Note: the PDK is modified. The flow below ran on IHP SG13G2 with a modified .lib file, in which the cells' delays, pin capacitances and power were randomly rescaled. The results are therefore not those of the original IHP SG13G2. The other PDK files (.lef, .gds, wire RC) are unchanged.

===== src/rtl/mfc_pkg.sv =====
// rtl/mfc_pkg.sv - shared types, constants and reference compare for the comparator vector sequencer
//
// Contents:
//   OP_W        operand width of both comparators
//   mfc_state_t sequencer FSM states
//   mfc_res_t   packed comparator result {eq, ae, gt, d[3:0]}
//   CORNER_TAB  fixed {a, b} pairs used by the corner-vector build option
//   mfc_expect  golden comparator result for an operand pair

package mfc_pkg;

   localparam int OP_W = 16;

   typedef enum logic [2:0] {
      ST_IDLE,
      ST_LOAD,
      ST_SETTLE,
      ST_CHECK,
      ST_DONE
   } mfc_state_t;

   typedef struct packed {
      logic       eq;
      logic       ae;
      logic       gt;
      logic [3:0] d;
   } mfc_res_t;

   // Each entry is {a, b}; entry i is applied at the i-th LOAD of a run.
   localparam logic [0:3][2*OP_W-1:0] CORNER_TAB = '{
      32'h0000_0000,
      32'hFFFF_0000,
      32'h8000_7FFF,
      32'h53DB_D3DB
   };

   // Unsigned compare; d is the highest differing bit, 0 when the operands match.
   function automatic mfc_res_t mfc_expect(input logic [OP_W-1:0] op_a,
                                           input logic [OP_W-1:0] op_b);
      mfc_res_t        r;
      logic [OP_W-1:0] diff;
      diff = op_a ^ op_b;
      r.eq = (op_a == op_b);
      r.ae = (op_a >= op_b);
      r.gt = (op_a > op_b);
      r.d  = 4'd0;
      for (int i = 0; i < OP_W; i++) begin
         if (diff[i]) begin
            r.d = 4'(i);
         end
      end
      return r;
   endfunction

endpackage


===== src/rtl/mfc_lfsr32.sv =====
// rtl/mfc_lfsr32.sv - 32-bit Galois LFSR operand generator
//
// Parameters:
//   RST_VAL  value forced by reset (must be non-zero)
// Ports:
//   clk    in   clock, rising edge
//   rst_n  in   asynchronous active-low reset
//   load   in   load seed (has priority over step)
//   step   in   advance one step
//   seed   in   32  load value
//   value  out  32  current LFSR state

module mfc_lfsr32 #(
   parameter logic [31:0] RST_VAL = 32'hACE1_531E
) (
   input  logic        clk,
   input  logic        rst_n,
   input  logic        load,
   input  logic        step,
   input  logic [31:0] seed,
   output logic [31:0] value
);

   localparam logic [31:0] TAPS = 32'h8020_0003;

   // Right-shifting Galois form: the bit shifted out of bit 0 folds back
   // through TAPS. Bit 31 of TAPS is set, so the step is invertible and a
   // non-zero state can never fall to zero; a zero seed is replaced on load.
   always_ff @(posedge clk or negedge rst_n) begin
      if (!rst_n) begin
         value <= RST_VAL;
      end else if (load) begin
         value <= (seed == 32'd0) ? 32'd1 : seed;
      end else if (step) begin
         value <= {1'b0, value[31:1]} ^ (value[0] ? TAPS : 32'd0);
      end
   end

endmodule


===== src/rtl/mfc_vec_seq.sv =====
// rtl/mfc_vec_seq.sv - vector sequencer that drives and cross-checks two 16-bit magnitude comparators
//
// Build option: MFC_SEQ_CORNER_EN - first four vectors of each run come from CORNER_TAB.
// Parameters:
//   N_VEC     vectors per run (1..65535)
//   SEED      LFSR seed half; LFSR loads {SEED, ~SEED}
//   WAIT_CYC  comparator settle cycles per vector (1..15)
// Ports:
//   clk, rst_n          clock (rising edge), asynchronous active-low reset
//   start               run request, honoured in IDLE/DONE only
//   a, b                16-bit operands driven to both comparators
//   eq1, ae1, gt1, d1   comparator 1 result (equal, a>=b, a>b, top differing bit)
//   eq2, ae2, gt2, d2   comparator 2 result, same meanings
//   busy                run in progress (LOAD/SETTLE/CHECK)
//   done                run complete, held until next start
//   vec_cnt             vectors checked this run
//   err_cnt             failing vectors, saturating
//   err_flag            sticky: at least one failing vector this run

module mfc_vec_seq
   import mfc_pkg::*;
#(
   parameter int          N_VEC    = 256,
   parameter logic [15:0] SEED     = 16'hACE1,
   parameter int          WAIT_CYC = 2
) (
   input  logic            clk,
   input  logic            rst_n,
   input  logic            start,
   output logic [OP_W-1:0] a,
   output logic [OP_W-1:0] b,
   input  logic            eq1,
   input  logic            ae1,
   input  logic            gt1,
   input  logic [3:0]      d1,
   input  logic            eq2,
   input  logic            ae2,
   input  logic            gt2,
   input  logic [3:0]      d2,
   output logic            busy,
   output logic            done,
   output logic [15:0]     vec_cnt,
   output logic [15:0]     err_cnt,
   output logic            err_flag
);

   localparam logic [31:0] LFSR_SEED   = {SEED, ~SEED};
   localparam logic [15:0] N_VEC_W     = 16'(N_VEC);
   localparam logic [3:0]  SETTLE_LAST = 4'(WAIT_CYC - 1);

   mfc_state_t      state, state_d;
   logic [3:0]      settle_cnt;
   logic [31:0]     lfsr_q;
   logic            start_run;
   logic            check_en;
   logic            use_corner;
   logic            lfsr_step;
   logic [OP_W-1:0] op_a, op_b;
   logic [15:0]     vec_cnt_inc;
   mfc_res_t        exp_res, got1, got2;
   logic            vec_fail;

   // The LFSR is reloaded on every start so each run replays the same sequence.
   mfc_lfsr32 #(
      .RST_VAL (LFSR_SEED)
   ) u_lfsr (
      .clk   (clk),
      .rst_n (rst_n),
      .load  (start_run),
      .step  (lfsr_step),
      .seed  (LFSR_SEED),
      .value (lfsr_q)
   );

   // ---------------------------------------------------------------- FSM
   always_ff @(posedge clk or negedge rst_n) begin
      if (!rst_n) begin
         state <= ST_IDLE;
      end else begin
         state <= state_d;
      end
   end

   assign vec_cnt_inc = vec_cnt + 16'd1;

   always_comb begin
      state_d   = state;
      busy      = 1'b0;
      done      = 1'b0;
      start_run = 1'b0;
      check_en  = 1'b0;
      case (state)
         ST_IDLE, ST_DONE: begin
            done = (state == ST_DONE);
            if (start) begin
               start_run = 1'b1;
               state_d   = ST_LOAD;
            end
         end
         ST_LOAD: begin
            busy    = 1'b1;
            state_d = ST_SETTLE;
         end
         ST_SETTLE: begin
            busy = 1'b1;
            if (settle_cnt == SETTLE_LAST) begin
               state_d = ST_CHECK;
            end
         end
         ST_CHECK: begin
            busy     = 1'b1;
            check_en = 1'b1;
            state_d  = (vec_cnt_inc == N_VEC_W) ? ST_DONE : ST_LOAD;
         end
         default: state_d = ST_IDLE;
      endcase
   end

   // ---------------------------------------------------------- operands
`ifdef MFC_SEQ_CORNER_EN
   assign use_corner = (vec_cnt < 16'd4);
`else
   assign use_corner = 1'b0;
`endif

   // Corner vectors do not consume LFSR states.
   assign lfsr_step = (state == ST_LOAD) && !use_corner;

   always_comb begin
      op_a = lfsr_q[31:16];
      // Every fourth vector is an equal pair so the eq path gets exercised.
      op_b = (vec_cnt[1:0] == 2'b11) ? lfsr_q[31:16] : lfsr_q[15:0];
`ifdef MFC_SEQ_CORNER_EN
      if (use_corner) begin
         op_a = CORNER_TAB[vec_cnt[1:0]][2*OP_W-1:OP_W];
         op_b = CORNER_TAB[vec_cnt[1:0]][OP_W-1:0];
      end
`endif
   end

   // ---------------------------------------------------------- checking
   always_comb begin
      exp_res  = mfc_expect(a, b);
      got1.eq  = eq1;
      got1.ae  = ae1;
      got1.gt  = gt1;
      got1.d   = d1;
      got2.eq  = eq2;
      got2.ae  = ae2;
      got2.gt  = gt2;
      got2.d   = d2;
      vec_fail = (got1 != exp_res) || (got2 != exp_res);
   end

   // ---------------------------------------------------------- datapath
   always_ff @(posedge clk or negedge rst_n) begin
      if (!rst_n) begin
         a          <= '0;
         b          <= '0;
         settle_cnt <= 4'd0;
         vec_cnt    <= 16'd0;
         err_cnt    <= 16'd0;
         err_flag   <= 1'b0;
      end else begin
         // a/b are left alone on start so DONE keeps showing the last vector
         // until the first LOAD of the next run.
         if (start_run) begin
            vec_cnt  <= 16'd0;
            err_cnt  <= 16'd0;
            err_flag <= 1'b0;
         end
         if (state == ST_LOAD) begin
            a          <= op_a;
            b          <= op_b;
            settle_cnt <= 4'd0;
         end
         if (state == ST_SETTLE) begin
            settle_cnt <= settle_cnt + 4'd1;
         end
         if (check_en) begin
            vec_cnt <= vec_cnt_inc;
            if (vec_fail) begin
               err_flag <= 1'b1;
               if (err_cnt != 16'hFFFF) begin
                  err_cnt <= err_cnt + 16'd1;
               end
            end
         end
      end
   end

endmodule


===== config.mk =====
export PLATFORM = ihp-sg13g2
export DESIGN_NAME = mfc_vec_seq
export DESIGN_NICKNAME = d
export VERILOG_FILES = /design/src/rtl/mfc_pkg.sv /design/src/rtl/mfc_lfsr32.sv /design/src/rtl/mfc_vec_seq.sv
export SDC_FILE = /design/constraint.sdc
export NUM_CORES = 1
export LEC_CHECK = 0
export ABC_AREA = 1
export ABC_CLOCK_PERIOD_IN_PS = 1300
export BUFFER_PORTS_ARGS = -buffer_cell sg13g2_buf_4
export CORE_MARGIN = 24
export CORE_UTILIZATION = 64
export CTS_BUF_LIST = sg13g2_buf_8
export DETAILED_ROUTE_END_ITERATION = 8
export LIB_FILES = /design/modified/sg13g2_stdcell_typ_1p20V_25C.lib
export PLACE_DENSITY_LB_ADDON = 0.25
export SYNTH_ARGS = -nofsm -noshare
export SYNTH_HDL_FRONTEND = slang
export SYNTH_SLANG_ARGS = --single-unit

===== constraint.sdc =====
create_clock -name clk -period 1.3 [get_ports clk]
set_input_delay 0.065 -clock clk [delete_from_list [all_inputs] [get_ports clk]]
set_output_delay 0.065 -clock clk [all_outputs]
set_load 0.01 [all_outputs]

===== ihp-sg13g2_excerpts/config.mk =====
# Excerpt of ihp-sg13g2/config.mk
# A value set with ?= is a default, which the design's own settings replace.
export DONT_USE_CELLS += \
sg13g2_lgcp_1 \
sg13g2_sighold \
sg13g2_slgcp_1 \
sg13g2_dfrbp_2
export CORE_MARGIN ?= 17.5
export PLACE_DENSITY ?= 0.65
export MIN_ROUTING_LAYER    ?= Metal2
export MAX_ROUTING_LAYER    ?= Metal5

===== ihp-sg13g2_excerpts/tech.lef =====
# Excerpt of ihp-sg13g2/lef/sg13g2_tech.lef
LAYER Metal1
  TYPE ROUTING ;
  DIRECTION HORIZONTAL ;
  PITCH 0.42 ;
  WIDTH 0.16 ;
END Metal1
LAYER Metal2
  TYPE ROUTING ;
  DIRECTION VERTICAL ;
  PITCH 0.48 ;
  WIDTH 0.20 ;
END Metal2
LAYER Metal3
  TYPE ROUTING ;
  DIRECTION HORIZONTAL ;
  PITCH 0.42 ;
  WIDTH 0.20 ;
END Metal3
LAYER Metal4
  TYPE ROUTING ;
  DIRECTION VERTICAL ;
  PITCH 0.48 ;
  WIDTH 0.20 ;
END Metal4
LAYER Metal5
  TYPE ROUTING ;
  DIRECTION HORIZONTAL ;
  PITCH 0.42 ;
  WIDTH 0.20 ;
END Metal5
# Excerpt of ihp-sg13g2/lef/sg13g2_stdcell.lef
SITE CoreSite
  CLASS CORE ;
  SIZE 0.48 BY 3.78 ;
END CoreSite

===== ihp-sg13g2_excerpts/setRC.tcl =====
# Excerpt of ihp-sg13g2/setRC.tcl
# kohm/um and pF/um, for estimates until the routed wires are extracted.
set_layer_rc -layer Metal2 -resistance 2.53519E-03 -capacitance 1.69121E-04
set_layer_rc -layer Metal3 -resistance 1.54329E-03 -capacitance 1.82832E-04
set_layer_rc -layer Metal4 -resistance 6.31424E-04 -capacitance 1.66454E-04
set_layer_rc -layer Metal5 -resistance 6.84051E-04 -capacitance 8.57431E-05
set_wire_rc -signal -resistance 2.07259E-03 -capacitance 1.73072E-04
set_wire_rc -clock -resistance 2.48603E-03 -capacitance 1.44812E-04

===== ihp-sg13g2_excerpts/modified/cells.lib =====
/* Modified .lib (not the original IHP SG13G2 values) */
/* Excerpt of the modified library that the flow read. Cells: for some kinds of gate, the type with
   the most instances after synthesis of run 1. It also covers part of the worst setup path after
   layout of run 1. Delay tables are given for some arcs of that path, cut to the rows and columns
   near its slews and loads. Where several tables fit an arc's edges, the slowest sets its delay;
   tables that set no delay on this path are left out. The other tables are samples, cut to their
   first index points. Other cells, attributes and tables are omitted. */
/* /design/modified/sg13g2_stdcell_typ_1p20V_25C.lib (modified) */
library (sg13g2_stdcell_typ_1p20V_25C) {
  delay_model : table_lookup;
  capacitive_load_unit (1,pf);
  leakage_power_unit : "1pW";
  time_unit : "1ns";
  voltage_unit : "1V";
  input_threshold_pct_fall : 50;
  input_threshold_pct_rise : 50;
  nom_voltage : 1.2;
  output_threshold_pct_fall : 50;
  output_threshold_pct_rise : 50;
  slew_lower_threshold_pct_fall : 20;
  slew_lower_threshold_pct_rise : 20;
  slew_upper_threshold_pct_fall : 80;
  slew_upper_threshold_pct_rise : 80;
  power_lut_template (POWER_7x7ds1) {
    variable_1 : input_transition_time;
    variable_2 : total_output_net_capacitance;
  }
  lu_table_template (TIMING_DELAY_7x7ds1) {
    variable_1 : input_net_transition;
    variable_2 : total_output_net_capacitance;
  }
  power_lut_template (passive_POWER_7x1ds1) {
    variable_1 : input_transition_time;
  }
  cell (sg13g2_a21oi_1) {
    area : 9.072;
    cell_leakage_power : 89.2921;
    pin (Y) {
      direction : "output";
      function : "!((A1*A2)+B1)";
      timing () {
        related_pin : "B1";
        timing_sense : negative_unate;
        timing_type : combinational;
        when : "(A1 * !A2)";
        cell_fall (TIMING_DELAY_7x7ds1) {
          index_1 ("0.0186, 0.0966");
          index_2 ("0.001, 0.0234, 0.039");
          values ( \
            "0.020035, 0.0669178, 0.098172", \
            "0.0396436, 0.108471, 0.142454" \
          );
        }
      }
    }
    pin (A1) {
      direction : "input";
      capacitance : 0.00229058;
    }
    pin (A2) {
      direction : "input";
      capacitance : 0.00231761;
    }
    pin (B1) {
      direction : "input";
      capacitance : 0.0021875;
    }
  }
  cell (sg13g2_and2_1) {
    area : 9.072;
    cell_leakage_power : 188.526;
    pin (X) {
      direction : "output";
      function : "(A*B)";
    }
    pin (A) {
      direction : "input";
      capacitance : 0.00246628;
    }
    pin (B) {
      direction : "input";
      capacitance : 0.00246004;
    }
  }
  cell (sg13g2_and3_2) {
    area : 12.7008;
    pin (X) {
      direction : "output";
      function : "(A*B*C)";
      timing () {
        related_pin : "A";
        timing_sense : positive_unate;
        timing_type : combinational;
        cell_rise (TIMING_DELAY_7x7ds1) {
          index_1 ("0.0186, 0.0966");
          index_2 ("0.001, 0.0468, 0.078");
          values ( \
            "0.0571501, 0.102326, 0.12567", \
            "0.0748099, 0.120326, 0.143501" \
          );
        }
      }
    }
    pin (A) {
      direction : "input";
      capacitance : 0.00247783;
    }
    pin (B) {
      direction : "input";
      capacitance : 0.00244824;
    }
    pin (C) {
      direction : "input";
      capacitance : 0.002452;
    }
  }
  cell (sg13g2_buf_1) {
    area : 7.2576;
    cell_leakage_power : 95.9758;
    pin (X) {
      direction : "output";
      function : "A";
      timing () {
        related_pin : "A";
        timing_sense : positive_unate;
        timing_type : combinational;
        cell_rise (TIMING_DELAY_7x7ds1) {
          index_1 ("0.0186, 0.0966, 0.174");
          index_2 ("0.001, 0.0234, 0.039, 0.0648");
          values ( \
            "0.0318086, 0.0738016, 0.10169, 0.147724", \
            "0.0531036, 0.0955059, 0.12344, 0.169402", \
            "0.0664243, 0.109299, 0.13718, 0.183219" \
          );
        }
      }
    }
    pin (A) {
      direction : "input";
      capacitance : 0.00185598;
    }
  }
  cell (sg13g2_dfrbpq_1) {
    area : 48.9888;
    cell_leakage_power : 428.833;
    pin (Q) {
      direction : "output";
      function : "IQ";
      timing () {
        related_pin : "CLK";
        timing_sense : non_unate;
        timing_type : rising_edge;
        cell_rise (TIMING_DELAY_7x7ds1) {
          index_1 ("0.0186, 0.0966");
          index_2 ("0.001, 0.0234");
          values ( \
            "0.0890978, 0.126287", \
            "0.110513, 0.14803" \
          );
        }
      }
    }
    pin (CLK) {
      direction : "input";
      capacitance : 0.00232653;
      internal_power () {
        rise_power (passive_POWER_7x1ds1) {
          index_1 ("0.0186, 0.0966, 0.174");
          values ( \
            "0.0107154, 0.0103407, 0.0103663" \
          );
        }
      }
    }
    pin (D) {
      direction : "input";
      capacitance : 0.00119248;
    }
    pin (RESET_B) {
      direction : "input";
      capacitance : 0.00427279;
    }
    ff (IQ,IQN) {
      clear : "RESET_B'";
      clocked_on : "CLK";
      next_state : "D";
    }
  }
  cell (sg13g2_inv_1) {
    area : 5.4432;
    cell_leakage_power : 54.8128;
    pin (Y) {
      direction : "output";
      function : "!(A)";
      timing () {
        related_pin : "A";
        timing_sense : negative_unate;
        timing_type : combinational;
        cell_rise (TIMING_DELAY_7x7ds1) {
          index_1 ("0.0186, 0.0966, 0.174");
          index_2 ("0.001, 0.0234");
          values ( \
            "0.0164518, 0.0679175", \
            "0.0318667, 0.101903", \
            "0.0395674, 0.128824" \
          );
        }
      }
      internal_power () {
        related_pin : "A";
        rise_power (POWER_7x7ds1) {
          index_1 ("0.0186, 0.0966, 0.174");
          index_2 ("0.001, 0.0234, 0.039");
          values ( \
            "0.00133617, 0.00171823, 0.00171297", \
            "0.00133577, 0.00150555, 0.00157301", \
            "0.00149723, 0.00145653, 0.00149728" \
          );
        }
      }
    }
    pin (A) {
      direction : "input";
      capacitance : 0.00235131;
    }
  }
  cell (sg13g2_nand2_1) {
    area : 7.2576;
    cell_leakage_power : 88.5577;
    pin (Y) {
      direction : "output";
      function : "!(A*B)";
    }
    pin (A) {
      direction : "input";
      capacitance : 0.00308795;
    }
    pin (B) {
      direction : "input";
      capacitance : 0.00318659;
    }
  }
  cell (sg13g2_nand2_2) {
    area : 10.8864;
    pin (Y) {
      direction : "output";
      function : "!(A*B)";
      timing () {
        related_pin : "A";
        timing_sense : negative_unate;
        timing_type : combinational;
        cell_fall (TIMING_DELAY_7x7ds1) {
          index_1 ("0.0186, 0.0966");
          index_2 ("0.001, 0.0468");
          values ( \
            "0.0252607, 0.116923", \
            "0.0442844, 0.154595" \
          );
        }
      }
    }
    pin (A) {
      direction : "input";
      capacitance : 0.00598303;
    }
    pin (B) {
      direction : "input";
      capacitance : 0.00611305;
    }
  }
  cell (sg13g2_nor2_1) {
    area : 7.2576;
    cell_leakage_power : 117.751;
    pin (Y) {
      direction : "output";
      function : "!(A+B)";
    }
    pin (A) {
      direction : "input";
      capacitance : 0.00234132;
    }
    pin (B) {
      direction : "input";
      capacitance : 0.00224768;
    }
  }
  cell (sg13g2_nor2_2) {
    area : 10.8864;
    pin (Y) {
      direction : "output";
      function : "!(A+B)";
      timing () {
        related_pin : "B";
        timing_sense : negative_unate;
        timing_type : combinational;
        cell_rise (TIMING_DELAY_7x7ds1) {
          index_1 ("0.0186, 0.0966, 0.174");
          index_2 ("0.001, 0.0234, 0.039");
          values ( \
            "0.0276442, 0.0883923, 0.129028", \
            "0.0459106, 0.118585, 0.160133", \
            "0.0553099, 0.143836, 0.189058" \
          );
        }
      }
    }
    pin (A) {
      direction : "input";
      capacitance : 0.00446856;
    }
    pin (B) {
      direction : "input";
      capacitance : 0.00431533;
    }
  }
  cell (sg13g2_o21ai_1) {
    area : 9.072;
    cell_leakage_power : 127.906;
    pin (Y) {
      direction : "output";
      function : "!((A1+A2)*B1)";
      timing () {
        related_pin : "A2";
        timing_sense : negative_unate;
        timing_type : combinational;
        cell_rise (TIMING_DELAY_7x7ds1) {
          index_1 ("0.0186, 0.0966, 0.174");
          index_2 ("0.001, 0.0234, 0.039");
          values ( \
            "0.0292419, 0.108182, 0.161868", \
            "0.0439487, 0.125996, 0.179858", \
            "0.054271, 0.143398, 0.197479" \
          );
        }
      }
      internal_power () {
        related_pin : "B1";
        rise_power (POWER_7x7ds1) {
          index_1 ("0.0186, 0.0966, 0.174");
          index_2 ("0.001, 0.0234, 0.039");
          values ( \
            "0.0012946, 0.00168719, 0.00168136", \
            "0.00117737, 0.00150676, 0.00153655", \
            "0.00129071, 0.00139619, 0.00150042" \
          );
        }
      }
    }
    pin (A1) {
      direction : "input";
      capacitance : 0.00259609;
    }
    pin (A2) {
      direction : "input";
      capacitance : 0.00257226;
    }
    pin (B1) {
      direction : "input";
      capacitance : 0.00247142;
    }
  }
  cell (sg13g2_or2_1) {
    area : 9.072;
    cell_leakage_power : 178.087;
    pin (X) {
      direction : "output";
      function : "(A+B)";
      timing () {
        related_pin : "A";
        timing_sense : positive_unate;
        timing_type : combinational;
        cell_rise (TIMING_DELAY_7x7ds1) {
          index_1 ("0.0186, 0.0966");
          index_2 ("0.001, 0.0234, 0.039");
          values ( \
            "0.032129, 0.0697344, 0.0944912", \
            "0.0533123, 0.091216, 0.116003" \
          );
        }
      }
    }
    pin (A) {
      direction : "input";
      capacitance : 0.00244406;
    }
    pin (B) {
      direction : "input";
      capacitance : 0.00227415;
    }
  }
  cell (sg13g2_xnor2_1) {
    area : 14.5152;
    cell_leakage_power : 329.156;
    pin (Y) {
      direction : "output";
      function : "!(A^B)";
      timing () {
        related_pin : "A";
        timing_sense : non_unate;
        timing_type : combinational;
        cell_rise (TIMING_DELAY_7x7ds1) {
          index_1 ("0.0186, 0.0966, 0.174");
          index_2 ("0.001, 0.0234");
          values ( \
            "0.0500444, 0.171502", \
            "0.0753828, 0.201096", \
            "0.0911234, 0.226658" \
          );
        }
      }
    }
    pin (A) {
      direction : "input";
      capacitance : 0.00427256;
    }
    pin (B) {
      direction : "input";
      capacitance : 0.00386712;
    }
  }
}

Results with the modified .lib:
After elaboration in Yosys (flattened, before gate mapping)
Cells that the tools add are included.
W data, S select, Z words.
{"block": "word_totals", "out_inout_bits": 67, "reg_bits": 104, "elab_cells": 75}
{"block": "op_classes", "bitwise_logic": 2, "add_sub_neg": 3, "n_eq_ne": 13, "n_reduce_logical": 8, "order_cmp": 2, "muxes": 39}
{"cell": "$mux W16", "count": 7}
{"cell": "$mux W32", "count": 3}
{"cell": "$mux W4", "count": 14}
{"cell": "$add A16 B1 Y16 const B", "count": 2}
{"cell": "$xor A31 B32 Y32", "count": 1}
{"cell": "$eq A16 B16 Y1", "count": 1}
{"cell": "$eq A16 B9 Y1 const B", "count": 1}
{"cell": "$ge A16 B16 Y1", "count": 1}
{"cell": "$gt A16 B16 Y1", "count": 1}
{"cell": "$ne A16 B16 Y1 const B", "count": 1}
{"cell": "$xor A16 B16 Y16", "count": 1}
{"cell": "$ne A7 B7 Y1", "count": 2}
{"cell": "$pmux W3 S4", "count": 1}
{"cell": "$mux W1", "count": 9}
{"cell": "$mux W3", "count": 3}
{"cell": "$eq A3 B2 Y1 const B", "count": 2}
{"cell": "$reduce_bool A2 Y1", "count": 3}
{"cell": "$add A4 B1 Y4 const B", "count": 1}
{"cell": "$eq A4 B1 Y1 const B", "count": 1}
{"cell": "$mux W2", "count": 2}
{"cell": "$ne A2 B2 Y1 const B", "count": 2}
{"cell": "$eq A3 B1 Y1 const B", "count": 1}
{"cell": "$eq A3 B3 Y1 const B", "count": 1}
{"cell": "$logic_not A3 Y1", "count": 1}
{"cell": "other kinds (5)", "count": 5}

Logic depth before layout (Yosys ltp)
Gate-level depths: netlist of run 1.
{"block": "logic_depth", "ltp_word": 20, "ltp_mapped": 20, "ltp_nobuf": 17}

Hierarchy
A second synthesis of run 1 with hierarchy kept.
{"block": "unflattened", "hier_cells": 826, "hier_area_um2": 11141.7}
{"mod": "mfc_vec_seq", "cells_each": 626, "area_per_inst_um2": 8106.5, "instances": 1, "seq_area_each_um2": 3527.2}
{"mod": "mfc_lfsr32", "cells_each": 200, "area_per_inst_um2": 3035.2, "instances": 1, "seq_area_each_um2": 1567.6}

Least setup slack after synthesis of run 1
No wires, ideal clock.
{"block": "synth_path", "kind": "register -> register", "start": "register a[11]", "end": "register err_cnt[10]", "setup_slack_ns": 0.370, "required_time_ns": 1.234, "arrival_ns": 0.863, "stages_incl_launch_ff": 17, "cell_sequence": "dfrbpq_1 -> xnor2_1 -> o21ai_1 -> buf_1 -> nor2_1 -> and2_1 -> buf_2 -> and3_1 -> nor2_1 -> nor2_1 -> and3_1 -> and3_1 -> inv_1 -> o21ai_1 -> buf_4 -> buf_2 -> o21ai_1"}
{"block": "synth_via", "elab_chain_len": 10}
{"item": "start, declared", "line_no": "mfc_vec_seq.sv:30", "text": "output logic [OP_W-1:0] a,"}
{"item": "start signal, assigned", "line_no": "mfc_vec_seq.sv:173", "text": "a <= op_a;"}
{"item": "branches (longest 7 deep; another with $gt A16 B16 Y1)"}
{"item": "$logic_or A1 B1 Y1 (*)", "line_no": "mfc_vec_seq.sv:152", "text": "vec_fail = (got1 != exp_res) || (got2 != exp_res);"}
{"item": "$mux W16 (*)", "line_no": "mfc_vec_seq.sv:182", "text": "if (vec_fail) begin"}
{"item": "$mux W16 (*)", "line_no": "mfc_vec_seq.sv:180", "text": "if (check_en) begin"}
{"item": "end signal, assigned", "line_no": "mfc_vec_seq.sv:185", "text": "err_cnt <= err_cnt + 16'd1;"}
{"item": "end, declared", "line_no": "mfc_vec_seq.sv:43", "text": "output logic [15:0] err_cnt,"}
Every way passes the cells marked *.
A chain may end at the register's enable or synchronous reset.

Final worst setup path of run 1
{"block": "layout_path", "start": "register err_cnt[0]", "end": "register err_cnt[3]"}
{"block": "layout_via", "elab_chain_len": 4}
{"item": "$add A16 B1 Y16 / $ne A16 B16 Y1 (equally long branches)", "line_no": "mfc_vec_seq.sv:185, mfc_vec_seq.sv:184"}
{"item": "$mux W16 (*)", "line_no": "mfc_vec_seq.sv:184", "text": "if (err_cnt != 16'hFFFF) begin"}
{"item": "$mux W16 (*)", "line_no": "mfc_vec_seq.sv:182"}
{"item": "$mux W16 (*)", "line_no": "mfc_vec_seq.sv:180"}
Mark *: on every way between the ends. The rest lies on a longest branch, timed or not.

The excerpt's cells in the synthesized netlist of run 1
{"cell_type": "inv_1", "count": 163, "total_area_um2": 887.2}
{"cell_type": "o21ai_1", "count": 149, "total_area_um2": 1351.7}
{"cell_type": "dfrbpq_1", "count": 104, "total_area_um2": 5094.8}
{"cell_type": "nand2_1", "count": 91, "total_area_um2": 660.4}
{"cell_type": "nor2_1", "count": 70, "total_area_um2": 508.0}
{"cell_type": "a21oi_1", "count": 31, "total_area_um2": 281.2}
{"cell_type": "and2_1", "count": 28, "total_area_um2": 254.0}
{"cell_type": "buf_1", "count": 23, "total_area_um2": 166.9}
{"cell_type": "xnor2_1", "count": 10, "total_area_um2": 145.2}
{"cell_type": "nor2_2", "count": 10, "total_area_um2": 108.9}
{"cell_type": "nand2_2", "count": 8, "total_area_um2": 87.1}
{"cell_type": "or2_1", "count": 5, "total_area_um2": 45.4}
{"cell_type": "and3_2", "count": 1, "total_area_um2": 12.7}
{"cell_type": "other types (15)", "count": 75, "total_area_um2": 844.9}
{"cell_type": "total", "count": 768, "total_area_um2": 10448.6}

Slew, load and delay along the final worst setup path of run 1
Extracted parasitics: loads include the wires, and delays are computed at the effective capacitance, not at the whole load.
{"block": "layout_path_start", "kind": "register -> register", "launch_clk_at_ns": 0.1247}
{"cell_type": "dfrbpq_1", "arc": "CLK->Q", "edges": "rise->rise", "wire_delay_in_ns": 0.0000, "input_slew_ns": 0.0181, "load_pF": 0.0203, "arc_delay_ns": 0.1209, "t_out_ns": 0.2456}
{"cell_type": "nand2_2", "arc": "B->Y", "edges": "rise->fall", "wire_delay_in_ns": 0.0002, "input_slew_ns": 0.0511, "load_pF": 0.0131, "arc_delay_ns": 0.0648, "t_out_ns": 0.3106}
{"cell_type": "nor2_2", "arc": "B->Y", "edges": "fall->rise", "wire_delay_in_ns": 0.0001, "input_slew_ns": 0.0494, "load_pF": 0.0097, "arc_delay_ns": 0.0603, "t_out_ns": 0.3710}
{"cell_type": "nand2_2", "arc": "A->Y", "edges": "rise->fall", "wire_delay_in_ns": 0.0001, "input_slew_ns": 0.0538, "load_pF": 0.0118, "arc_delay_ns": 0.0574, "t_out_ns": 0.4285}
{"cell_type": "nor2_2", "arc": "B->Y", "edges": "fall->rise", "wire_delay_in_ns": 0.0001, "input_slew_ns": 0.0463, "load_pF": 0.0098, "arc_delay_ns": 0.0595, "t_out_ns": 0.4880}
{"cell_type": "nand2_2", "arc": "A->Y", "edges": "rise->fall", "wire_delay_in_ns": 0.0001, "input_slew_ns": 0.0534, "load_pF": 0.0131, "arc_delay_ns": 0.0602, "t_out_ns": 0.5483}
{"cell_type": "nor2_2", "arc": "B->Y", "edges": "fall->rise", "wire_delay_in_ns": 0.0001, "input_slew_ns": 0.0496, "load_pF": 0.0139, "arc_delay_ns": 0.0724, "t_out_ns": 0.6208}
{"cell_type": "nand2_2", "arc": "A->Y", "edges": "rise->fall", "wire_delay_in_ns": 0.0002, "input_slew_ns": 0.0680, "load_pF": 0.0129, "arc_delay_ns": 0.0642, "t_out_ns": 0.6852}
{"cell_type": "nor2_2", "arc": "B->Y", "edges": "fall->rise", "wire_delay_in_ns": 0.0001, "input_slew_ns": 0.0511, "load_pF": 0.0062, "arc_delay_ns": 0.0506, "t_out_ns": 0.7360}
{"cell_type": "and3_2", "arc": "A->X", "edges": "rise->rise", "wire_delay_in_ns": 0.0000, "input_slew_ns": 0.0427, "load_pF": 0.0172, "arc_delay_ns": 0.0785, "t_out_ns": 0.8145}
{"cell_type": "nand2_2", "arc": "A->Y", "edges": "rise->fall", "wire_delay_in_ns": 0.0002, "input_slew_ns": 0.0302, "load_pF": 0.0189, "arc_delay_ns": 0.0648, "t_out_ns": 0.8795}
{"cell_type": "nor2_2", "arc": "B->Y", "edges": "fall->rise", "wire_delay_in_ns": 0.0001, "input_slew_ns": 0.0623, "load_pF": 0.0194, "arc_delay_ns": 0.0932, "t_out_ns": 0.9728}
{"cell_type": "buf_1", "arc": "A->X", "edges": "rise->rise", "wire_delay_in_ns": 0.0002, "input_slew_ns": 0.0889, "load_pF": 0.0326, "arc_delay_ns": 0.1094, "t_out_ns": 1.0823}
{"cell_type": "a21oi_1", "arc": "B1->Y", "edges": "rise->fall", "wire_delay_in_ns": 0.0008, "input_slew_ns": 0.0888, "load_pF": 0.0036, "arc_delay_ns": 0.0454, "t_out_ns": 1.1284}
{"cell_type": "o21ai_1", "arc": "A2->Y", "edges": "fall->rise", "wire_delay_in_ns": 0.0000, "input_slew_ns": 0.0394, "load_pF": 0.0040, "arc_delay_ns": 0.0439, "t_out_ns": 1.1724}
{"block": "layout_capture", "arrival_ns": 1.1724, "required_time_ns": 1.3570, "setup_slack_ns": 0.1846}

Results with the modified .lib:
==> qor.txt, run 1 <==
largest net degree at the start of global routing - 17
top cells by count, synth - 163 x inv_1, 149 x o21ai_1, 104 x dfrbpq_1
register area share after synthesis - 48.8%
Chip Width - 176 um
vias in the first global route - 5241
final WL - 20600 um
max-slew violations - 0
Initial DRC Count - 352
# Post-CTS Setup Buffers - 0
gpl congestion - 0.539
Mapped Area - 0.0104 mm^2
top cell type by total area after synthesis - dfrbpq_1
Root Driver - buf_8
outcome - finished with violations
CP Class - reg2reg
# clock sinks - 104
Metal2 wire length - 10300 um
HPWL after DPL - 16500 um
Final ANT Viol Nets - 0
IO Count - 84
Reg clk slew, reported paths - 0.02 ns
vias - 5390
r2r endpoint - err_cnt[3]
Die H - 176 um
Core ar. - 0.0159 mm^2
Synth Instances - 768
CTS Buf Count - 17
Max Root-Sink Buffers - 2
hold-fix buffers at CTS - 0
vias per cell - 5.98
IO buf count - 83
DRC viols - 0
layout cell share with drive strength beyond 1 - 13.7%
Metal4 wire len - 940 um
Metal3 routed WL - 9370 um
global-route wire length before repair - 33100 um
final period utilization - 85.8%
arrival time worst endpoint - 1.17 ns
TAP cells - 0
initial antenna violation count - 0
max-fanout violation count - 1
WL/cell - 22.9 um
initial core utilization - 65.6%
hold crit path type - in2async
Startpoint Class - flip-flop
post-route setup TNS - 0 ns
setup slack at placement - 0.197 ns
area occupied by multi-input gates - 0.00422 mm^2
Total Nets Final - 913
Layout area overhead - 17.3%
unrepaired setup endpoints after global routing - no
Netlist cell types - 28
fin crit period - 1.12 ns
most numerous cell in the Yosys netlist - inv_1
die area - 0.0309 mm^2
Critical Path Fanout Max - 8
first-pass detailed-route iteration total - 5
Slew @ Worst Pin - 0.208 ns
prevailing post-synth register cell - dfrbpq_1
H-tree depth - 4
Final Hold Vio Count - 0
Clock Skew - 0.00246 ns
Lkg Pwr - 0.369 uW
dominant cells by area after synthesis - dfrbpq_1 49%, o21ai_1 13%, inv_1 8.5%
Resize count post-CTS - 0
FF+latch area - 0.00509 mm^2
number of setup violations in the final report - 0
number of synthesized register bits - 104
r2r startpoint - err_cnt[0]
CTS tree - built
flop2flop setup slack - 0.18 ns
post-synth top area share - 48.8%
CP Capture Type - flip-flop
Row Count - 33
PD cells - 967 mW/mm^2
Remaining Overflow, GRT - 0
Setup WS post-layout - 0.185 ns
VDD IR-drop max - 12.0 mV
Highest Clock Rate - 897 MHz
Synth Area per Inst - 13.6 um^2
Worst-Skew Late Latency - 0.13 ns
Antenna diodes - 0
CP required - 1.36 ns
Fillers - 673
Max Cap Viol - 0
synth warn - 1
failing checks - max-fanout violations
Register-to-Register Path Depth - 14
post-synthesis net count - 785
overall global routing resource usage - 9.12%
Slew HR - 91.7%
## worst max-delay path: stages (launching register included)
cell and delay [ns]:
dfrbpq_1 0.12, nand2_2 0.06, nor2_2 0.06, nand2_2 0.06, nor2_2 0.06, nand2_2 0.06, nor2_2 0.07, nand2_2 0.06
nor2_2 0.05, and3_2 0.08, nand2_2 0.06, nor2_2 0.09, buf_1 0.11, a21oi_1 0.05, o21ai_1 0.04
## through the flow
step	power [uW]	util, %	area, um^2	hold slack (ns)	std cells
5_1_grt	12700	76.9	12300	0.0348	902
4_1_cts	11900	76.9	12300	0.0424	902
3_5_place_dp	10300	74.2	11800	0.146	877
6_report	11900	76.9	12300	0.0522	902
2_1_floorplan	8510	-	10400	0.120	768
3_3_place_gp	10100	74.2	11800	0.138	877
## worst max path at each step
stage                     from          end  slack (ns)
finish              err_cnt[0]   err_cnt[3]        0.18
global route        err_cnt[0]   err_cnt[3]        0.07
CTS                 err_cnt[1]   err_cnt[3]        0.19
detailed placement  err_cnt[0]   err_cnt[3]        0.20
global placement         b[12]  err_cnt[14]        0.25
floorplan                a[11]  err_cnt[10]        0.37
## cell families (layout without fill, tap and decap cells)
| kind of cell | after synthesis | count (layout) | synth area share [%] |
|---|---|---|---|
| AND/OR/NAND/NOR | 248 | 248 | 19.4 |
| AO/OA/AOI/OAI | 211 | 211 | 19.3 |
| buffers and inverters | 193 | 327 | 10.9 |
| flip-flops | 104 | 104 | 48.8 |
| XOR/XNOR | 12 | 12 | 1.67 |
## metal layers
layer | up-vias | track usage [%] | share of wire [%]
Metal3 | 181 | 14.5 | 45
Metal2 | 2440 | 22.8 | 50
Metal4 | 7 | 0.102 | 4.6
Metal5 | - | 0 | 0.14
Metal1 | 2762 | - | -
## flip-flops by register name (all words and copies together) (netlist names)
register,flops
a,16
vec_cnt,16
b,16
settle_cnt,4
err_flag,1
u_lfsr.value,32
state,3
err_cnt,16
## where the power goes
group          switching (uW)  internal [uW]
clock network             671            842
registers                 570           5850
logic                    2390           1530
## cell usage in the layout (no fill, tap or decap)
cell type	netlist	layout
dfrbpq_1	104	104
nor2b_2	2	2
and3_2	1	1
o21ai_1	149	149
nand2_1	91	91
nand2_2	8	8
inv_1	163	171
or3_1	1	1
xor2_1	2	2
and3_1	6	6
a22oi_1	15	15
buf_8	1	17
buf_1	23	56
a21o_1	7	7
nand3_1	8	8
and2_1	28	28
buf_4	1	83
nor3_1	9	9
nor2_2	10	10
nor2_1	70	70
a21oi_2	3	3
xnor2_1	10	10
a221oi_1	6	6
nor2b_1	2	2
nand2b_1	7	7
a21oi_1	31	31
or2_1	5	5
## final cells by class
type | instances | area share, %
flip-flops and latches | 104 | 41.6
multi-input cells | 471 | 34.4
repair buffers | 139 | 13.1
inverters | 163 | 7.24
clock buffers | 17 | 3.27
clock inverters | 8 | 0.355
(Power assumes the default switching activity.)
==> run 2: changes to the inputs <==
Settings changed: MAX_ROUTING_LAYER from default to Metal4, REMOVE_ABC_BUFFERS from default to 1.
Results with the modified .lib:
==> run 2 against run 1 <==
The run still ends with max-fanout violations unresolved. Power decreased by 0.37%. Wire length about the same. Worst setup slack worse by 0.029 ns. Largest cell class unchanged. Critical path depth down 1. Clock power about the same. Core utilization shrank 0.080 points. Sequential share of layout area is essentially flat. Critical endpoint is now err_cnt[11].
==> qor.txt, run 2 (synthesis gave the netlist of run 1 again) <==
outcome - finished with violations (unchanged)
failing checks - max-fanout violations (unchanged)
overall global routing resource usage - 12.7% (was 9.12%)
Core ar. - 0.0159 mm^2 (unchanged)
arrival time worst endpoint - 1.21 ns (was 1.17 ns)
Clock Skew - 0.00307 ns (was 0.00246 ns)
number of setup violations in the final report - 0 (unchanged)
WL/cell - 22.9 um (about the same)
Resize count post-CTS - 0 (unchanged)
vias in the first global route - 5326 (was 5241)
Final Util - 76.9% (about the same)
most common cell after layout, fill and taps aside - inv_1 (unchanged)
VDD IR-drop max - 33.8 mV (was 12.0 mV)
# Post-CTS Setup Buffers - 0 (unchanged)
IO Count - 84 (unchanged)
final WL - 20600 um (about the same)
die area - 0.0309 mm^2 (unchanged)
CP Capture Type - flip-flop (unchanged)
placed cells - 875 (was 877)
TAP cells - 0 (unchanged)
CTS tree - built (unchanged)
max-slew violations - 0 (unchanged)
Total Nets Final - 911 (was 913)
Die H - 176 um (unchanged)
unrepaired setup endpoints after global routing - no (unchanged)
Antenna diodes - 0 (unchanged)
max reg flops - 32 (unchanged)
Post-Layout Cell Count - 900 (was 902)
largest net degree at the start of global routing - 17 (unchanged)
Crit-path slowest cell - dfrbpq_1 (unchanged)
first-pass detailed-route iteration total - 4 (was 5)
hold crit path type - in2reg (was in2async)
commonest cells after routing, fill and taps aside - 171 x inv_1, 149 x o21ai_1, 104 x dfrbpq_1, 91 x nand2_1, 83 x buf_4 (unchanged)
Startpoint Class - flip-flop (unchanged)
vias - 5335 (was 5390)
final period utilization - 88.0% (was 85.8%)
H-tree depth - 4 (unchanged)
Chip Width - 176 um (unchanged)
HPWL after DPL - 16500 um (about the same)
Worst path max stage delay - 0.13 ns (was 0.12 ns)
gpl congestion - 0.688 (was 0.539)
hold-fix buffers at CTS - 0 (unchanged)
Top reg by flops - u_lfsr.value (unchanged)
IO buf count - 83 (unchanged)
Metal4 wire len - 768 um (was 940 um)
Highest Clock Rate - 874 MHz (was 897 MHz)
Total Power - 11800 uW (was 11900 uW)
CP required - 1.36 ns (about the same)
vias per cell - 5.93 (was 5.98)
DRC viols - 0 (unchanged)
global-route wire length before repair - 33300 um (was 33100 um)
Critical Path Fanout Max - 8 (unchanged)
Lkg Pwr - 0.363 uW (was 0.369 uW)
CP Class - reg2reg (unchanged)
CTS Buf Count - 17 (unchanged)
PD cells - 965 mW/mm^2 (was 967 mW/mm^2)
Worst-Skew Late Latency - 0.13 ns (about the same)
Reg clk slew, reported paths - 0.02 ns (about the same)
Metal3 routed WL - 8740 um (was 9370 um)
Row Count - 33 (unchanged)
Metal2 wire length - 11100 um (was 10300 um)
Slew HR - 87.3% (was 91.7%)
initial antenna violation count - 0 (unchanged)
max layer used - Metal4 (was Metal5)
Slew @ Worst Pin - 0.319 ns (was 0.208 ns)
max-fanout violation count - 1 (unchanged)
Final ANT Viol Nets - 0 (unchanged)
fin crit period - 1.14 ns (was 1.12 ns)
Root Driver - buf_8 (unchanged)
Fillers - 696 (was 673)
initial core utilization - 65.6% (unchanged)
# clock sinks - 104 (unchanged)
Initial DRC Count - 347 (was 352)
layout cell share with drive strength beyond 1 - 13.9% (was 13.7%)
Layout area overhead - 17.2% (was 17.3%)
Remaining Overflow, GRT - 0 (unchanged)
Max Cap Viol - 0 (unchanged)
critical-path cell list - xnor2_1, o21ai_1, nor2_1, and2_1, and3_1, nor2_1, nor2_1, and3_1, and3_1, inv_1, o21ai_1, buf_1, o21ai_1 (was nand2_2, nor2_2, nand2_2, nor2_2, nand2_2, nor2_2, nand2_2, nor2_2, and3_2, nand2_2, nor2_2, buf_1, a21oi_1, o21ai_1)
Max Root-Sink Buffers - 2 (unchanged)
Final Hold Vio Count - 0 (unchanged)
## run 2: worst max-delay path, delay by kind of cell (launching register included)
kind,cells,cell delay (ns)
buf+inv,2,0.16
compound gates,3,0.24
flops,1,0.13
simple gates,7,0.43
xor+xnor,1,0.13
## run 2: cell type report
| class | instances | area, um^2 | area share [%] |
|---|---|---|---|
| Clock buffer | 17 | 401 | 3.28 |
| Multi-Input combinational cell | 471 | 4220 | 34.4 |
| Timing Repair Buffer | 137 | 1600 | 13.1 |
| Inverter | 163 | 887 | 7.25 |
| Clock inverter | 8 | 43.5 | 0.356 |
| Sequential cell | 104 | 5090 | 41.6 |
## run 2: power by group
group          switching [uW]  internal (uW)  total, uW
clock                     682            842       1520
combinational            2350           1530       3880
sequential                555           5850       6410
total                    3590           8220      11800
## run 2: metal layers
layer | vias to the layer above | global-route usage (%)
Metal5 | - | -
Metal4 | 0 | 0.102
Metal3 | 141 | 13.0
Metal2 | 2433 | 24.8
Metal1 | 2761 | -
## run 2: final timing paths
| kind | to | slack [ns] | startpoint | depth (start not counted) |
|---|---|---|---|---|
| min in group asynchronous | settle_cnt[2] | 0.14 | rst_n | 2 |
| worst max-delay path | err_cnt[11] | 0.16 | a[11] | 13 |
| max in group asynchronous | a[4] | 0.83 | rst_n | 5 |
| worst max register to register | err_cnt[11] | 0.16 | a[11] | 13 |
| worst min register to register | u_lfsr.value[11] | 0.15 | u_lfsr.value[12] | 1 |
| worst min-delay path | u_lfsr.value[22] | 0.08 | start | 2 |
## run 2: metrics by stage
stage / setup TNS [ns] / area, um^2 / hold slack (ns) / worst slack (ns)
after floorplan: -3.43 / 10200 / 0.120 / -0.225
after detailed placement: 0 / 11800 / 0.144 / 0.172
final: 0 / 12200 / 0.0758 / 0.156
after global routing: 0 / 12200 / 0.0661 / 0.0428
after CTS: 0 / 12200 / 0.0651 / 0.167
after global placement: 0 / 11800 / 0.143 / 0.221
==> run 3: changes to the inputs <==
Settings changed: ABC_CLOCK_PERIOD_IN_PS 1300 to 1000, CORE_UTILIZATION 64 to 53, SKIP_CTS_REPAIR_TIMING from default to 1.
Clock period 1.3 ns to 1 ns, I/O delays scaled along.
Results with the modified .lib:
==> run 3 against run 2 <==
The flow still finishes with violations (max-fanout violations). Fmax rose by 15%. Wire length grew 4.1%. Combinational power grew 38%. Core utilization fell by 10 points. Clock skew barely moved. Critical endpoint is now err_cnt[8]. Critical path depth is 1 higher. Global-route usage decreased by 1.6 points. Power is 33% higher. Hold slack worse by 0.032 ns. Clock power is 33% higher. Sequential cell count did not move. Cell count rose by 5.0%. Highest routed layer unchanged.
==> qor.txt, run 3 (synthesis gave the netlist of run 1 again) <==
overall global routing resource usage - 11.0% (was 12.7%)
fin crit period - 0.999 ns (was 1.14 ns)
CTS tree - built (unchanged)
TAP cells - 0 (unchanged)
Reg clk slew, reported paths - 0.02 ns (about the same)
Layout area overhead - 21.8% (was 17.2%)
r2r startpoint - err_cnt[1] (was a[11])
Lkg Pwr - 0.584 uW (was 0.363 uW)
gpl congestion - 0.669 (was 0.688)
commonest cells after routing, fill and taps aside - 169 x inv_1, 149 x o21ai_1, 94 x dfrbpq_1, 89 x nand2_1 (was 171 x inv_1, 149 x o21ai_1, 104 x dfrbpq_1, 91 x nand2_1, 83 x buf_4)
final WL - 21500 um (was 20600 um)
layout cell share with drive strength beyond 1 - 18.0% (was 13.9%)
Total Power - 15700 uW (was 11800 uW)
initial core utilization - 54.8% (was 65.6%)
initial antenna violation count - 0 (unchanged)
setup slack at placement - -0.00329 ns (was 0.172 ns)
outcome - finished with violations (unchanged)
Slew @ Worst Pin - 0.172 ns (was 0.319 ns)
Remaining Overflow, GRT - 0 (unchanged)
DRC viols - 0 (unchanged)
Setup crit start - err_cnt[1] (was a[11])
# clock sinks - 104 (unchanged)
Row Count - 36 (was 33)
Max Cap Viol - 0 (unchanged)
largest net degree at the start of global routing - 17 (unchanged)
final period utilization - 99.9% (was 88.0%)
unrepaired setup endpoints after global routing - yes (was no)
CP required - 1.06 ns (was 1.36 ns)
Core ar. - 0.0191 mm^2 (was 0.0159 mm^2)
hold_ws - 0.0434 ns (was 0.0758 ns)
max reg flops - 32 (unchanged)
VDD IR-drop max - 14.1 mV (was 33.8 mV)
first-pass detailed-route iteration total - 5 (was 4)
vias per cell - 5.74 (was 5.93)
hold crit path type - in2async (was in2reg)
Antenna diodes - 0 (unchanged)
Die H - 188 um (was 176 um)
die area - 0.0355 mm^2 (was 0.0309 mm^2)
Setup WS post-layout - 0.00113 ns (was 0.156 ns)
Startpoint Class - flip-flop (unchanged)
Slew HR - 93.1% (was 87.3%)
Initial DRC Count - 239 (was 347)
max-slew violations - 0 (unchanged)
Root Driver - buf_8 (unchanged)
WL/cell - 22.7 um (was 22.9 um)
global-route wire length before repair - 34000 um (was 33300 um)
most common cell after layout, fill and taps aside - inv_1 (unchanged)
failing checks - max-fanout violations (unchanged)
number of setup violations in the final report - 0 (unchanged)
IO buf count - 83 (unchanged)
H-tree depth - 4 (unchanged)
IO Count - 84 (unchanged)
Final ANT Viol Nets - 0 (unchanged)
HPWL after DPL - 16600 um (was 16500 um)
vias - 5425 (was 5335)
Top reg by flops - u_lfsr.value (unchanged)
Critical Path Fanout Max - 6 (was 8)
Worst-Skew Late Latency - 0.13 ns (about the same)
vias in the first global route - 5364 (was 5326)
arrival time worst endpoint - 1.06 ns (was 1.21 ns)
Highest Clock Rate - 1000 MHz (was 874 MHz)
CP Class - reg2reg (unchanged)
Total Nets Final - 956 (was 911)
flop2flop setup slack - 0.001 ns (was 0.16 ns)
max-fanout violation count - 1 (unchanged)
Max Root-Sink Buffers - 2 (unchanged)
Clock Skew - 0.00307 ns (about the same)
PD cells - 1240 mW/mm^2 (was 965 mW/mm^2)
CP Capture Type - flip-flop (unchanged)
Critical Path Sink - err_cnt[8] (was err_cnt[11])
Chip Width - 188 um (was 176 um)
Register-to-Register Path Depth - 14 (was 13)
r2r endpoint - err_cnt[8] (was err_cnt[11])
CTS Buf Count - 17 (unchanged)
Final Hold Vio Count - 0 (unchanged)
[run 3: cell count changes in the layout (fill, tap and decap cells not counted), sizes merged]
cell	change
buf	+45
[run 3: worst min path at each step]
stage / endpoint
final: err_cnt[14]
after global routing: err_cnt[14]
after CTS: err_cnt[14]
after detailed placement: u_lfsr.value[11]
after global placement: u_lfsr.value[11]
after floorplan: a[0]
[run 3: where the power goes]
group,internal [uW],total [uW],switching [uW]
Clock,1100,2020,926
Sequential,7640,8320,681
Combinational,2160,5370,3210
Total,10900,15700,4820
[run 3: final cells by class]
class	instances	area, um^2
Clock inverter	8	43.5
Clock buffer	17	401
Inverter	163	891
Sequential cell	104	5110
Multi-Input combinational cell	471	4290
Timing Repair Buffer	182	1990
Fill cell	973	6350
[run 3: metrics by stage]
stage               area, um^2  cells   TNS, ns  util [%]
CTS                      12300    912   -0.0110      64.7
detailed placement       11900    887  -0.00329      62.4
global placement         11900    887         0      62.4
finish                   12700    945         0      66.7
floorplan                10200    738    -15.58         -
global route             12700    945     -1.28      66.7
[run 3: per-layer routing]
layer   GRT usage [%]  vias up  routed length [um]
Metal1              -     2856                   -
Metal2           20.5     2440               11600
Metal3           12.3      129                9310
Metal4              0        0                 550
Metal5              -        -                   0
[run 3: critical path, stage by stage (launching register included)]
cell	delay [ns]
dfrbpq_2	0.10
nand2_2	0.05
nor2_2	0.07
nand2_2	0.05
nor2_2	0.07
nand2_2	0.05
nor2_2	0.08
nand2_2	0.06
nor2_2	0.06
and3_2	0.08
nand2_2	0.05
nor2_2	0.07
buf_4	0.07
a21oi_1	0.03
o21ai_1	0.04
